<file path="src/rtl/com_bus_arbiter_if.sv">
// Request/grant bundle between the cache array and the common-bus arbiter.
// The slave modport is the arbiter side; master is the requester side.
interface com_bus_arbiter_if #(
    parameter int unsigned NUM_PROC  = 8,
    parameter int unsigned NUM_SNOOP = 4,
    parameter int unsigned ID_W      = 3,
    parameter int unsigned SID_W     = 2
);
    logic [NUM_PROC-1:0]  Com_Bus_Req_proc;
    logic [NUM_PROC-1:0]  Com_Bus_Gnt_proc;
    logic [NUM_SNOOP-1:0] Com_Bus_Req_snoop;
    logic [NUM_SNOOP-1:0] Com_Bus_Gnt_snoop;
    logic                 Bus_busy;
    logic [ID_W-1:0]      Proc_owner;
    logic [SID_W-1:0]     Snoop_owner;
    logic                 Hold_timeout;

    modport master (
        output Com_Bus_Req_proc,
        output Com_Bus_Req_snoop,
        input  Com_Bus_Gnt_proc,
        input  Com_Bus_Gnt_snoop,
        input  Bus_busy,
        input  Proc_owner,
        input  Snoop_owner,
        input  Hold_timeout
    );

    modport slave (
        input  Com_Bus_Req_proc,
        input  Com_Bus_Req_snoop,
        output Com_Bus_Gnt_proc,
        output Com_Bus_Gnt_snoop,
        output Bus_busy,
        output Proc_owner,
        output Snoop_owner,
        output Hold_timeout
    );
endinterface

</file>
<file path="src/rtl/com_bus_arbiter.sv">
// Common-bus arbiter: round-robin proc lane with a turnaround dead cycle,
// plus an independent round-robin snoop lane. All outputs registered.
module com_bus_arbiter #(
    parameter int unsigned NUM_PROC  = 8,
    parameter int unsigned NUM_SNOOP = 4,
    parameter int unsigned ID_W      = 3,
    parameter int unsigned MAX_HOLD  = 256
) (
    input logic              clk,
    input logic              rst,
    com_bus_arbiter_if.slave bus
);
    localparam int unsigned SID_W  = (NUM_SNOOP > 1) ? $clog2(NUM_SNOOP) : 1;
    localparam int unsigned PW     = ID_W + 1;
    localparam int unsigned SPW    = SID_W + 1;
    localparam int unsigned HCNT_W = $clog2(MAX_HOLD + 1);

    localparam logic [HCNT_W-1:0] HOLD_LIMIT = HCNT_W'(MAX_HOLD);
    localparam logic [ID_W-1:0]   PROC_LAST  = ID_W'(NUM_PROC - 1);
    localparam logic [SID_W-1:0]  SNOOP_LAST = SID_W'(NUM_SNOOP - 1);

    typedef enum logic [1:0] {StIdle, StGrant, StRelease} proc_state_e;

    logic [NUM_PROC-1:0]  w_req_proc;
    logic [NUM_SNOOP-1:0] w_req_snoop;
    logic [ID_W-1:0]      w_proc_pick;
    logic [SID_W-1:0]     w_snoop_pick;

    proc_state_e          r_state;
    logic [NUM_PROC-1:0]  r_gnt_proc;
    logic                 r_busy;
    logic [ID_W-1:0]      r_proc_owner;
    logic [ID_W-1:0]      r_rr_ptr;
    logic [HCNT_W-1:0]    r_hold_cnt;
    logic                 r_hold_timeout;
    logic [NUM_SNOOP-1:0] r_gnt_snoop;
    logic [SID_W-1:0]     r_snoop_owner;
    logic [SID_W-1:0]     r_snoop_ptr;

    assign w_req_proc  = bus.Com_Bus_Req_proc;
    assign w_req_snoop = bus.Com_Bus_Req_snoop;

    // First set bit at or above ptr, wrapping; ptr and k are both below NUM_PROC.
    function automatic logic [ID_W-1:0] pick_proc(input logic [NUM_PROC-1:0] req,
                                                  input logic [ID_W-1:0]     ptr);
        logic [ID_W-1:0] pick;
        logic [PW-1:0]   sum;
        logic            found;
        pick  = ptr;
        found = 1'b0;
        for (int unsigned k = 0; k < NUM_PROC; k++) begin
            sum = {1'b0, ptr} + PW'(k);
            if (sum >= PW'(NUM_PROC)) sum = sum - PW'(NUM_PROC);
            if (!found && req[sum[ID_W-1:0]]) begin
                found = 1'b1;
                pick  = sum[ID_W-1:0];
            end
        end
        return pick;
    endfunction

    function automatic logic [SID_W-1:0] pick_snoop(input logic [NUM_SNOOP-1:0] req,
                                                    input logic [SID_W-1:0]     ptr);
        logic [SID_W-1:0] pick;
        logic [SPW-1:0]   sum;
        logic             found;
        pick  = ptr;
        found = 1'b0;
        for (int unsigned k = 0; k < NUM_SNOOP; k++) begin
            sum = {1'b0, ptr} + SPW'(k);
            if (sum >= SPW'(NUM_SNOOP)) sum = sum - SPW'(NUM_SNOOP);
            if (!found && req[sum[SID_W-1:0]]) begin
                found = 1'b1;
                pick  = sum[SID_W-1:0];
            end
        end
        return pick;
    endfunction

    assign w_proc_pick  = pick_proc(w_req_proc, r_rr_ptr);
    assign w_snoop_pick = pick_snoop(w_req_snoop, r_snoop_ptr);

    always_ff @(posedge clk or posedge rst) begin
        if (rst) begin
            r_state        <= StIdle;
            r_gnt_proc     <= '0;
            r_busy         <= 1'b0;
            r_proc_owner   <= '0;
            r_rr_ptr       <= '0;
            r_hold_cnt     <= '0;
            r_hold_timeout <= 1'b0;
        end else begin
            unique case (r_state)
                StIdle: begin
                    if (|w_req_proc) begin
                        r_gnt_proc   <= NUM_PROC'(1) << w_proc_pick;
                        r_proc_owner <= w_proc_pick;
                        r_busy       <= 1'b1;
                        r_hold_cnt   <= '0;
                        r_state      <= StGrant;
                    end
                end
                StGrant: begin
                    if (w_req_proc[r_proc_owner]) begin
                        // Timeout only flags; the owner keeps the bus.
                        if (r_hold_cnt != HOLD_LIMIT) begin
                            r_hold_cnt <= r_hold_cnt + 1'b1;
                            if (r_hold_cnt + 1'b1 == HOLD_LIMIT) r_hold_timeout <= 1'b1;
                        end
                    end else begin
                        r_gnt_proc <= '0;
                        r_busy     <= 1'b0;
                        r_rr_ptr   <= (r_proc_owner == PROC_LAST) ? '0 : r_proc_owner + 1'b1;
                        r_state    <= StRelease;
                    end
                end
                StRelease: r_state <= StIdle;
                default:   r_state <= StIdle;
            endcase
        end
    end

    always_ff @(posedge clk or posedge rst) begin
        if (rst) begin
            r_gnt_snoop   <= '0;
            r_snoop_owner <= '0;
            r_snoop_ptr   <= '0;
        end else if (r_gnt_snoop == '0) begin
            if (|w_req_snoop) begin
                r_gnt_snoop   <= NUM_SNOOP'(1) << w_snoop_pick;
                r_snoop_owner <= w_snoop_pick;
            end
        end else if (!w_req_snoop[r_snoop_owner]) begin
            r_gnt_snoop <= '0;
            r_snoop_ptr <= (r_snoop_owner == SNOOP_LAST) ? '0 : r_snoop_owner + 1'b1;
        end
    end

    assign bus.Com_Bus_Gnt_proc  = r_gnt_proc;
    assign bus.Com_Bus_Gnt_snoop = r_gnt_snoop;
    assign bus.Bus_busy          = r_busy;
    assign bus.Proc_owner        = r_proc_owner;
    assign bus.Snoop_owner       = r_snoop_owner;
    assign bus.Hold_timeout      = r_hold_timeout;

    a_proc_onehot: assert property (@(posedge clk) disable iff (rst) $onehot0(r_gnt_proc));
    a_snoop_onehot: assert property (@(posedge clk) disable iff (rst) $onehot0(r_gnt_snoop));
    a_proc_had_req: assert property (@(posedge clk) disable iff (rst)
        (r_gnt_proc & ~$past(w_req_proc)) == '0);
    a_snoop_had_req: assert property (@(posedge clk) disable iff (rst)
        (r_gnt_snoop & ~$past(w_req_snoop)) == '0);
endmodule

</file>
<file path="src/flat_wrapper.sv">
// flat-port wrapper written by rule: the top's interface ports become plain ports
module com_bus_arbiter_flat 
#(
    parameter int unsigned NUM_PROC  = 8,
    parameter int unsigned NUM_SNOOP = 4,
    parameter int unsigned ID_W      = 3,
    parameter int unsigned MAX_HOLD  = 256
)
  (clk, rst, bus_Com_Bus_Req_proc, bus_Com_Bus_Req_snoop, bus_Com_Bus_Gnt_proc, bus_Com_Bus_Gnt_snoop, bus_Bus_busy, bus_Proc_owner, bus_Snoop_owner, bus_Hold_timeout);
  com_bus_arbiter_if #(.NUM_PROC(NUM_PROC), .NUM_SNOOP(NUM_SNOOP), .ID_W(ID_W)) bus_i ();
  input logic clk;
  input logic rst;
  input wire logic [$bits(bus_i.Com_Bus_Req_proc)-1:0] bus_Com_Bus_Req_proc;
  input wire logic [$bits(bus_i.Com_Bus_Req_snoop)-1:0] bus_Com_Bus_Req_snoop;
  output wire logic [$bits(bus_i.Com_Bus_Gnt_proc)-1:0] bus_Com_Bus_Gnt_proc;
  output wire logic [$bits(bus_i.Com_Bus_Gnt_snoop)-1:0] bus_Com_Bus_Gnt_snoop;
  output wire logic [$bits(bus_i.Bus_busy)-1:0] bus_Bus_busy;
  output wire logic [$bits(bus_i.Proc_owner)-1:0] bus_Proc_owner;
  output wire logic [$bits(bus_i.Snoop_owner)-1:0] bus_Snoop_owner;
  output wire logic [$bits(bus_i.Hold_timeout)-1:0] bus_Hold_timeout;
  assign bus_i.Com_Bus_Req_proc = bus_Com_Bus_Req_proc;
  assign bus_i.Com_Bus_Req_snoop = bus_Com_Bus_Req_snoop;
  assign bus_Com_Bus_Gnt_proc = bus_i.Com_Bus_Gnt_proc;
  assign bus_Com_Bus_Gnt_snoop = bus_i.Com_Bus_Gnt_snoop;
  assign bus_Bus_busy = bus_i.Bus_busy;
  assign bus_Proc_owner = bus_i.Proc_owner;
  assign bus_Snoop_owner = bus_i.Snoop_owner;
  assign bus_Hold_timeout = bus_i.Hold_timeout;
  com_bus_arbiter #(.NUM_PROC(NUM_PROC), .NUM_SNOOP(NUM_SNOOP), .ID_W(ID_W), .MAX_HOLD(MAX_HOLD)) u_core (.clk(clk), .rst(rst), .bus(bus_i));
endmodule
</file>
<file path="config.mk">
export PLATFORM = asap7
export DESIGN_NAME = com_bus_arbiter_flat
export DESIGN_NICKNAME = d
export VERILOG_FILES = /design/src/rtl/com_bus_arbiter_if.sv /design/src/rtl/com_bus_arbiter.sv /design/src/flat_wrapper.sv
export SDC_FILE = /design/constraint.sdc
export NUM_CORES = 1
export LEC_CHECK = 0
export BUFFER_PORTS_ARGS = -buffer_cell BUFx2_ASAP7_75t_R
export CORE_MARGIN = 1
export CORE_UTILIZATION = 43
export CORNER = TC
export CTS_BUF_LIST = BUFx4_ASAP7_75t_R BUFx8_ASAP7_75t_R
export CTS_CLUSTER_DIAMETER = 8
export DETAILED_ROUTE_END_ITERATION = 7
export PLACE_DENSITY_LB_ADDON = 0.2
export SYNTH_ARGS = -nofsm -noshare
export SYNTH_HDL_FRONTEND = slang
export SYNTH_SLANG_ARGS = --single-unit
</file>
<file path="constraint.sdc">
# times in ps, capacitances in fF
create_clock -name clk -period 660 [get_ports clk]
set_clock_uncertainty 20 [all_clocks]
set_input_delay 165 -clock clk [delete_from_list [all_inputs] [get_ports clk]]
set_output_delay 165 -clock clk [all_outputs]
set_load 10 [all_outputs]
</file>
==> flow_summary.ini, run 1 <==
[status]
status = complete, no violations

[floorplan]
start_util = 0.438
fp.dieW_um = 11.6
rows = 35
die_h_um = 11.6
ioPinCount = 33
core_um2 = 90.3
dieArea_um2 = 134

[clocking]
cts-root-buf = BUFx4
cts_buffer_depth = 2
cts_sinks = 35
path_clk_slew_ps = 22
cts_tree = built
cts_setup_buffers = 0
ctsResizeCount = 0
clk_latency_ps = 55
ctsHoldBuffers = 0
h-tree-depth = 2
cts_buffers = 5

[placed_design]
place_worst_setup_slack_ps = 120
dpl.hpwl_um = 589
place_congestion = 0.552
port_buffers = 32

[sta]
fin_setup_tns_ps = 0
fmax_mhz = 1940
slew_headroom = 0.603
drv_slew = 0
tightest_slew_ps = 127
fin_crit_sh = 0.779
finalHoldViolCount = 0
setup_slack_ps = 146
fin_crit_ps = 514
rsz0062_at_grt = false
setup_violations = 0

[flow_run]
maxCapViolations = 0

[synth]
synth_cell_types = 38
yosysSeqAreaShare = 0.335
yosys.area.top_type = DFFASRHQNx1
avgSynthCellArea_um2 = 0.128
synth.area.top_cells = DFFASRHQNx1 (34%), OA211x2 (8.3%), NAND2x1 (7.3%)
ys_warn_count = 1
yosys.area.top_type_share = 0.335
synth_cells = 308
netlist_area_um2 = 39.6
synth-seq-cells = 35

[final_layout]
antenna-diode-count = 0
nNetsFinal = 387
layout-drive-gt1-share = 0.318
final_common_cell = INVx1
area_growth_pct = 14.6
layout_common_cells = INVx1 (43), DFFASRHQNx1 (35), TIEHIx1 (35)

[power_and_ir_drop]
ir_drop_mv = 3.55
powerDensity_nw_per_um2 = 12800
p_leak_nw = 29.8

[worst_setup_path]
cp_max_fo = 16
cp.arrival_ps = 531
cp.required_ps = 677
worstSetupStartpoint = u_core.r_rr_ptr[0]
critPathKind = flop to flop
start_kind = flop
cp-end-kind = flop
r2r-start = u_core.r_rr_ptr[0]

[route]
drtIter0Drc = 41
via_per_inst = 6.75
wirelength_um = 743
ant_nets = 0
route.detailed.drc = 0
wl_per_cell_um = 1.67
vias = 2996
firstDrtPassIters = 4

[hold_path]
hold_path_class = flop to flop
hold_path.startpoint = u_core.bus.Hold_timeout

[global_routing]
grt.overflow.total = 0
grt_pass1_vias = 2800
grt_max_degree = 36
grt_first_pass_wirelength_um = 1250
grt_usage = 0.0691
critical path, cell delays in order, from the launching register on:
cell and delay, ps:
DFFASRHQNx1 113, INVx2 48, OA211x2 59, OR3x1 38, OA211x2 48, OA211x2 41, OR3x1 40, XNOR2x1 29
OR3x1 40, OAI22x1 18
synth_stat cells:
| cell type | number |
|---|---|
| AND2x2 | 14 |
| AND3x1 | 14 |
| AND4x1 | 3 |
| AO21x1 | 13 |
| AO221x1 | 1 |
| AO221x2 | 1 |
| AO222x2 | 1 |
| AO22x1 | 8 |
| AO32x1 | 8 |
| AOI211x1 | 1 |
| AOI21x1 | 3 |
| AOI221x1 | 1 |
| AOI22x1 | 4 |
| BUFx12f | 1 |
| BUFx2 | 7 |
| BUFx3 | 1 |
| BUFx4f | 1 |
| BUFx6f | 1 |
| DFFASRHQNx1 | 35 |
| INVx1 | 43 |
| INVx2 | 1 |
| INVx3 | 1 |
| NAND2x1 | 33 |
| NOR2x1 | 9 |
| NOR3x1 | 3 |
| OA211x2 | 28 |
| OA21x2 | 17 |
| OA33x2 | 1 |
| OAI21x1 | 7 |
| OAI22x1 | 5 |
| OR2x2 | 4 |
| OR3x1 | 20 |
| OR4x1 | 4 |
| OR5x1 | 1 |
| TIEHIx1 | 1 |
| XNOR2x1 | 4 |
| XNOR2x2 | 5 |
| XOR2x2 | 3 |
layer usage:
layer  vias to the layer above  wire length (um)  global-route usage
M1                        1181                 -                   -
M2                        1655               291               0.158
M3                         131               382               0.146
M4                          29                47              0.0145
M5                           0                22              0.0171
M6                           0                 0                   0
M7                           -                 0                   0
through the flow:
step	std cells	power [W]	hold WS, ps	util	area (um2)
floorplan	342	0.000504	33.9	-	41.1
global placement	436	0.000540	36.4	0.493	44.6
detailed placement	436	0.000541	36.2	0.493	44.6
CTS	444	0.000580	36.0	0.502	45.3
global route	444	0.000606	38.0	0.502	45.3
finish	444	0.000579	35.3	0.502	45.3
flip-flops by register name, summed over array words and instances, names as in the netlist:
name and count:
u_core.bus.Bus_busy 1, u_core.bus.Com_Bus_Gnt_proc 8, u_core.bus.Com_Bus_Gnt_snoop 4, u_core.bus.Hold_timeout 1, u_core.bus.Proc_owner 3, u_core.bus.Snoop_owner 2
u_core.r_hold_cnt 9, u_core.r_rr_ptr 3, u_core.r_snoop_ptr 2, u_core.r_state 2
power breakdown:
| group | internal, W | total [W] | leakage (nW) | switching, W |
|---|---|---|---|---|
| combinational | 0.000187 | 0.000429 | 23.2 | 0.000242 |
| sequential | 0.0000814 | 0.000111 | 5.72 | 0.0000299 |
| clock | 0.0000175 | 0.0000386 | 0.870 | 0.0000212 |
| total | 0.000286 | 0.000579 | 29.8 | 0.000293 |
final timing paths:
check                      slack [ps]                         endpoint  cells past startpoint
max in group asynchronous         469   u_core.bus.Com_Bus_Gnt_proc[3]                      3
min in group asynchronous         123  u_core.bus.Com_Bus_Gnt_snoop[1]                      3
min reg2reg                        35          u_core.bus.Hold_timeout                      1
max                               146   u_core.bus.Com_Bus_Gnt_proc[7]                      9
min                                35          u_core.bus.Hold_timeout                      1
max reg2reg                       146   u_core.bus.Com_Bus_Gnt_proc[7]                      9
logic make-up (layout without fill, tap and decap cells):
| family | after synthesis | count (layout) | share of synthesized area |
|---|---|---|---|
| DFF | 35 | 35 | 0.335 |
| buffers and inverters | 56 | 88 | 0.0792 |
| xor gates and xnor gates | 12 | 12 | 0.0501 |
| and+or+nand+nor | 105 | 105 | 0.241 |
| other | 1 | 35 | 0.00111 |
| AOI/OAI and AO/OA | 99 | 99 | 0.293 |
final cells by class:
class                           instances  area (um2)
Fill cell                             509        45.0
Multi-Input combinational cell        216        23.1
Sequential cell                        35        13.3
Timing Repair Buffer                   35        2.60
Tap cell                               70        2.04
Inverter                               45        2.01
Tie cell                               35        1.53
Clock buffer                            6       0.612
Clock inverter                          2       0.146
No activity file was read; power rests on OpenSTA's default activity.
==> run 2: changes to the inputs <==
- clock period: 660 -> 430 ps (I/O delays scaled with it)
==> flow_summary.ini, run 2 (same netlist as run 1, synthesis figures left out) <==
[worst_setup_path]
critPathTopFamily = simple AND/OR/NAND/NOR gates
crit_top_cell = OR3x1
crit_buf_inv = 1
path_cells = BUFx6f -> NOR2x2 -> XNOR2x2 -> OR3x1 -> OA211x2 -> OA211x2 -> OR3x1 -> XNOR2x1 -> OR3x1 -> OAI22x1
max_stage_delay_ps = 78
slowest_stage = DFFASRHQNx1
cp.arrival_ps = 450
cp_max_fo = 5
start_kind = flop
cp-end-kind = flop
cp.required_ps = 447
critPathKind = flop to flop

[route]
wirelength_um = 819
firstDrtPassIters = 3
via_per_inst = 6.58
vias = 3236
wl_per_cell_um = 1.66
drtIter0Drc = 62
route.detailed.drc = 0
ant_nets = 0

[flow_run]
maxCapViolations = 0

[sta]
finalHoldViolCount = 0
fin_setup_tns_ps = -6.84
slew_headroom = 0.673
setup_slack_ps = -3.50
drv_slew = 0
fin_crit_ps = 434
fmax_mhz = 2310
rsz0062_at_grt = true
setup_violations = 2
fin_crit_sh = 1.01
tightest_slew_ps = 105

[clocking]
clk_latency_ps = 56
ctsHoldBuffers = 0
cts_buffer_depth = 2
h-tree-depth = 2
cts_tree = built
cts_buffers = 5
path_clk_slew_ps = 22
cts_sinks = 35
cts-root-buf = BUFx4

[global_routing]
grt_pass1_vias = 3017
grt_first_pass_wirelength_um = 1330
grt_max_degree = 36
grt.overflow.total = 0
grt_usage = 0.0745

[floorplan]
die_h_um = 11.6
dieArea_um2 = 134
rows = 35
core_um2 = 90.3
fp.dieW_um = 11.6
start_util = 0.438
ioPinCount = 33

[final_layout]
final_common_cell = BUFx3
layout-drive-gt1-share = 0.408
top_register = u_core.r_hold_cnt
nNetsFinal = 435
final_util = 0.551
largest_reg_flops = 9
layout_common_cells = BUFx3 (48), INVx1 (42), DFFASRHQNx1 (35), TIEHIx1 (35)
area_growth_pct = 25.7
antenna-diode-count = 0

[status]
status = finished with violations
violations = setup timing

[placed_design]
dpl.hpwl_um = 654
port_buffers = 32
place_congestion = 0.567

[power_and_ir_drop]
powerDensity_nw_per_um2 = 20800
ir_drop_mv = 7.19
p_leak_nw = 35.6

[hold_path]
hold_path_class = flop to flop
==> run 2: cell type report <==
type / instances / area (um2)
fill: 520 / 40.6
multi-input combinational: 216 / 23.2
sequential: 35 / 13.3
timing repair buffer: 83 / 6.90
tap: 70 / 2.04
inverter: 45 / 2.03
tie: 35 / 1.53
clock buffer: 5 / 0.510
clock inverter: 3 / 0.233
==> run 2: worst paths after layout <==
path,startpoint,slack (ps),end,cells after the start
max in group asynchronous,rst,295,u_core.bus.Com_Bus_Gnt_proc[7],3
min in group asynchronous,rst,63,u_core.r_hold_cnt[3],3
hold / removal,u_core.r_hold_cnt[8],36,u_core.r_hold_cnt[8],1
hold reg to reg,u_core.r_hold_cnt[8],36,u_core.r_hold_cnt[8],1
setup reg to reg,u_core.r_rr_ptr[0],-4,u_core.bus.Com_Bus_Gnt_proc[7],10
setup / recovery,u_core.r_rr_ptr[0],-4,u_core.bus.Com_Bus_Gnt_proc[7],10
==> run 2: report_power, final <==
group          internal (W)  total [W]  switching (W)
combinational      0.000399   0.000814       0.000415
clock             0.0000240  0.0000587      0.0000347
sequential         0.000125   0.000161      0.0000360
total              0.000548    0.00103       0.000486
==> run 2: metal layers <==
metal / wire [um] / global-route usage / part of all wire / up-vias
M5: 22 / 0.0162 / 0.027 / 0
M4: 56 / 0.0183 / 0.068 / 29
M3: 420 / 0.159 / 0.51 / 131
M2: 319 / 0.168 / 0.39 / 1797
M7: 0 / 0 / 0 / -
M6: 0 / 0 / 0 / 0
M1: - / - / - / 1279
==> run 2: what timing repair did <==
| action | 4_1_cts | 5_1_grt |
|---|---|---|
| pin swaps | 5 | 3 |
| endpoints found under the setup margin | 8 | 9 |
| gates cloned | 1 | 0 |
| endpoints found under the hold margin | 0 | 0 |
| setup buffers | 1 | 0 |
| gates resized for setup | 3 | 0 |
==> run 2: metrics by stage <==
| step | cell area [um2] | worst slack (ps) | total power, W | hold slack (ps) | std cells |
|---|---|---|---|---|---|
| after global routing | 49.7 | -11.6 | 0.00107 | 38.0 | 492 |
| final | 49.7 | -3.50 | 0.00103 | 36.3 | 492 |
| after CTS | 49.7 | -5.12 | 0.00103 | 36.6 | 492 |
| after detailed placement | 48.8 | -36.4 | 0.000966 | 37.1 | 482 |
| after floorplan | 41.1 | -17.2 | 0.000775 | 33.9 | 342 |
| after global placement | 48.8 | -31.6 | 0.000963 | 36.9 | 482 |
==> run 3: changes to the inputs <==
- ABC_AREA: not set -> 1
- SKIP_CTS_REPAIR_TIMING: not set -> 1
==> flow_summary.ini, run 3 <==
[route]
wirelength_um = 831
drtIter0Drc = 37
dr_wl_m4_um = 59
via_per_inst = 5.99
dr_wl_m3_um = 409
firstDrtPassIters = 2
ant_nets = 0
vias = 3359
m2_length_um = 348
wl_per_cell_um = 1.48
route.detailed.drc = 0

[clocking]
cts_sinks = 35
clk_latency_ps = 55
cts_buffers = 5
cts_tree = built
path_clk_slew_ps = 22
cts-root-buf = BUFx4
cts_buffer_depth = 2
h-tree-depth = 2

[synth]
ys.flop_type = DFFASRHQNx1
netlist_area_um2 = 46.8
yosys.area.top_type_share = 0.283
yosysSeqAreaShare = 0.283
ys_async_sr_fraction = 1.00
yosys-top-cells-count = INVx1 (66), NAND2x1 (42), NOR2x1 (38), OAI21x1 (38), DFFASRHQNx1 (35)
synth_cell_types = 35
ys_warn_count = 1
synth-seq-cells = 35
synth_cells = 388
yosys.area.top_type = DFFASRHQNx1
synth.area.top_cells = DFFASRHQNx1 (28%), OAI21x1 (9.5%), NAND2x1 (7.9%)
avgSynthCellArea_um2 = 0.121
synth.most_common_cell = INVx1

[final_layout]
largest_reg_flops = 9
final_common_cell = INVx1
layout_common_cells = INVx1 (65), NAND2x1 (39), OAI21x1 (38)
nNetsFinal = 498
layout-drive-gt1-share = 0.287
antenna-diode-count = 0
fin_area_um2 = 55.5
top_register = u_core.r_hold_cnt
area_growth_pct = 18.6
layout.cells.non_filler = 561

[sta]
drv_slew = 0
slew_headroom = 0.521
tightest_slew_ps = 153
fmax_mhz = 2380
fin_setup_tns_ps = 0
hold_slack_ps = 38.7
fin_crit_ps = 420
fin_crit_sh = 0.977
finalHoldViolCount = 0
rsz0062_at_grt = true
setup_violations = 0

[status]
status = complete, no violations

[global_routing]
grt_pass1_vias = 3159
grt_max_degree = 19
grt.overflow.total = 0
grt_usage = 0.0675
grt_first_pass_wirelength_um = 1380

[hold_path]
hold_path.startpoint = u_core.bus.Proc_owner[2]
hold_path_class = flop to flop

[worst_setup_path]
cp.required_ps = 446
critPathKind = flop to flop
r2r-start = u_core.r_rr_ptr[0]
cp_max_fo = 9
worstSetupStartpoint = u_core.r_rr_ptr[0]
cp.arrival_ps = 436
r2r_slack_ps = 10
crit_top_cell = OAI21x1
slowest_stage = DFFASRHQNx1
path_cells = BUFx6f -> XOR2x2 -> BUFx3 -> OAI21x1 -> AOI21x1 -> NOR2x2 -> NAND3x2 -> NOR2x2 -> NAND3x2 -> AOI21x1 -> NOR3x1 -> OAI21x1 -> OAI21x1
max_stage_delay_ps = 62
cp-end-kind = flop
start_kind = flop

[placed_design]
place_congestion = 0.527
place_area_um2 = 53.7
dpl.hpwl_um = 706
place_inst = 546
port_buffers = 32

[floorplan]
die_h_um = 12.4
fp.dieW_um = 12.4
rows = 38
start_util = 0.440
ioPinCount = 33
core_um2 = 106
dieArea_um2 = 155

[flow_run]
maxCapViolations = 0
[run 3: changes by cell type after synthesis, sizes merged, moves of 14 or more]
| cell | delta |
|---|---|
| OAI21 | +31 |
| AOI21 | +22 |
| AO21 | +21 |
| NAND2 | +14 |
| OR3 | -16 |
| INV | +31 |
| OA211 | -25 |
| NOR2 | +34 |
[run 3: cell families after synthesis]
kind of cell,count (synthesis),share of synthesized area
AND/OR/NAND/NOR,142,0.309
AO/OA/AOI/OAI,114,0.263
buffers and inverters,85,0.106
flip-flops,35,0.283
XOR/XNOR,11,0.0377
other,1,0.000935
[run 3: final cells by class]
| type | count | area, um2 |
|---|---|---|
| well taps | 76 | 2.22 |
| fillers | 597 | 50.9 |
| multi-input cells | 267 | 28.8 |
| clock buffers | 5 | 0.510 |
| clock inverters | 3 | 0.233 |
| flip-flops and latches | 35 | 13.3 |
| repair buffers | 64 | 5.37 |
| tie cells | 35 | 1.53 |
| inverters | 76 | 3.60 |
[run 3: worst paths after layout]
kind / endpoint / depth (start not counted)
min reg2reg: u_core.bus.Proc_owner[2] / 1
min in group asynchronous: u_core.r_snoop_ptr[0] / 2
max: u_core.bus.Com_Bus_Gnt_proc[2] / 13
max in group asynchronous: u_core.r_hold_cnt[3] / 3
max reg2reg: u_core.bus.Com_Bus_Gnt_proc[2] / 13
min: u_core.bus.Proc_owner[2] / 1
[run 3: critical path: cells and delay by family (launching register included)]
family / cells / cell delay, ps
and+or+nand+nor: 5 / 122
AOI/OAI and AO/OA: 5 / 92
DFF: 1 / 62
buffers and inverters: 2 / 53
xor gates and xnor gates: 1 / 47
[run 3: per-layer routing]
layer	part of all wire	vias to the layer above	GRT usage
M7	0	-	0
M6	0	0	0
M5	0.017	0	0.0114
M4	0.071	20	0.0179
M3	0.49	119	0.135
M2	0.42	1822	0.164
M1	-	1398	-
[run 3: stage by stage]
| stage | utilization | setup slack, ps |
|---|---|---|
| 2_1_floorplan | - | 16.5 |
| 3_3_place_gp | 0.505 | -3.84 |
| 6_report | 0.522 | 10.1 |
| 3_5_place_dp | 0.505 | -8.29 |
| 4_1_cts | 0.512 | -1.10 |
| 5_1_grt | 0.522 | -4.31 |
Power of run 3 is left out: the tool's default activity adds up to more than one toggle a clock period on the data nets, which glitch-free logic cannot reach.
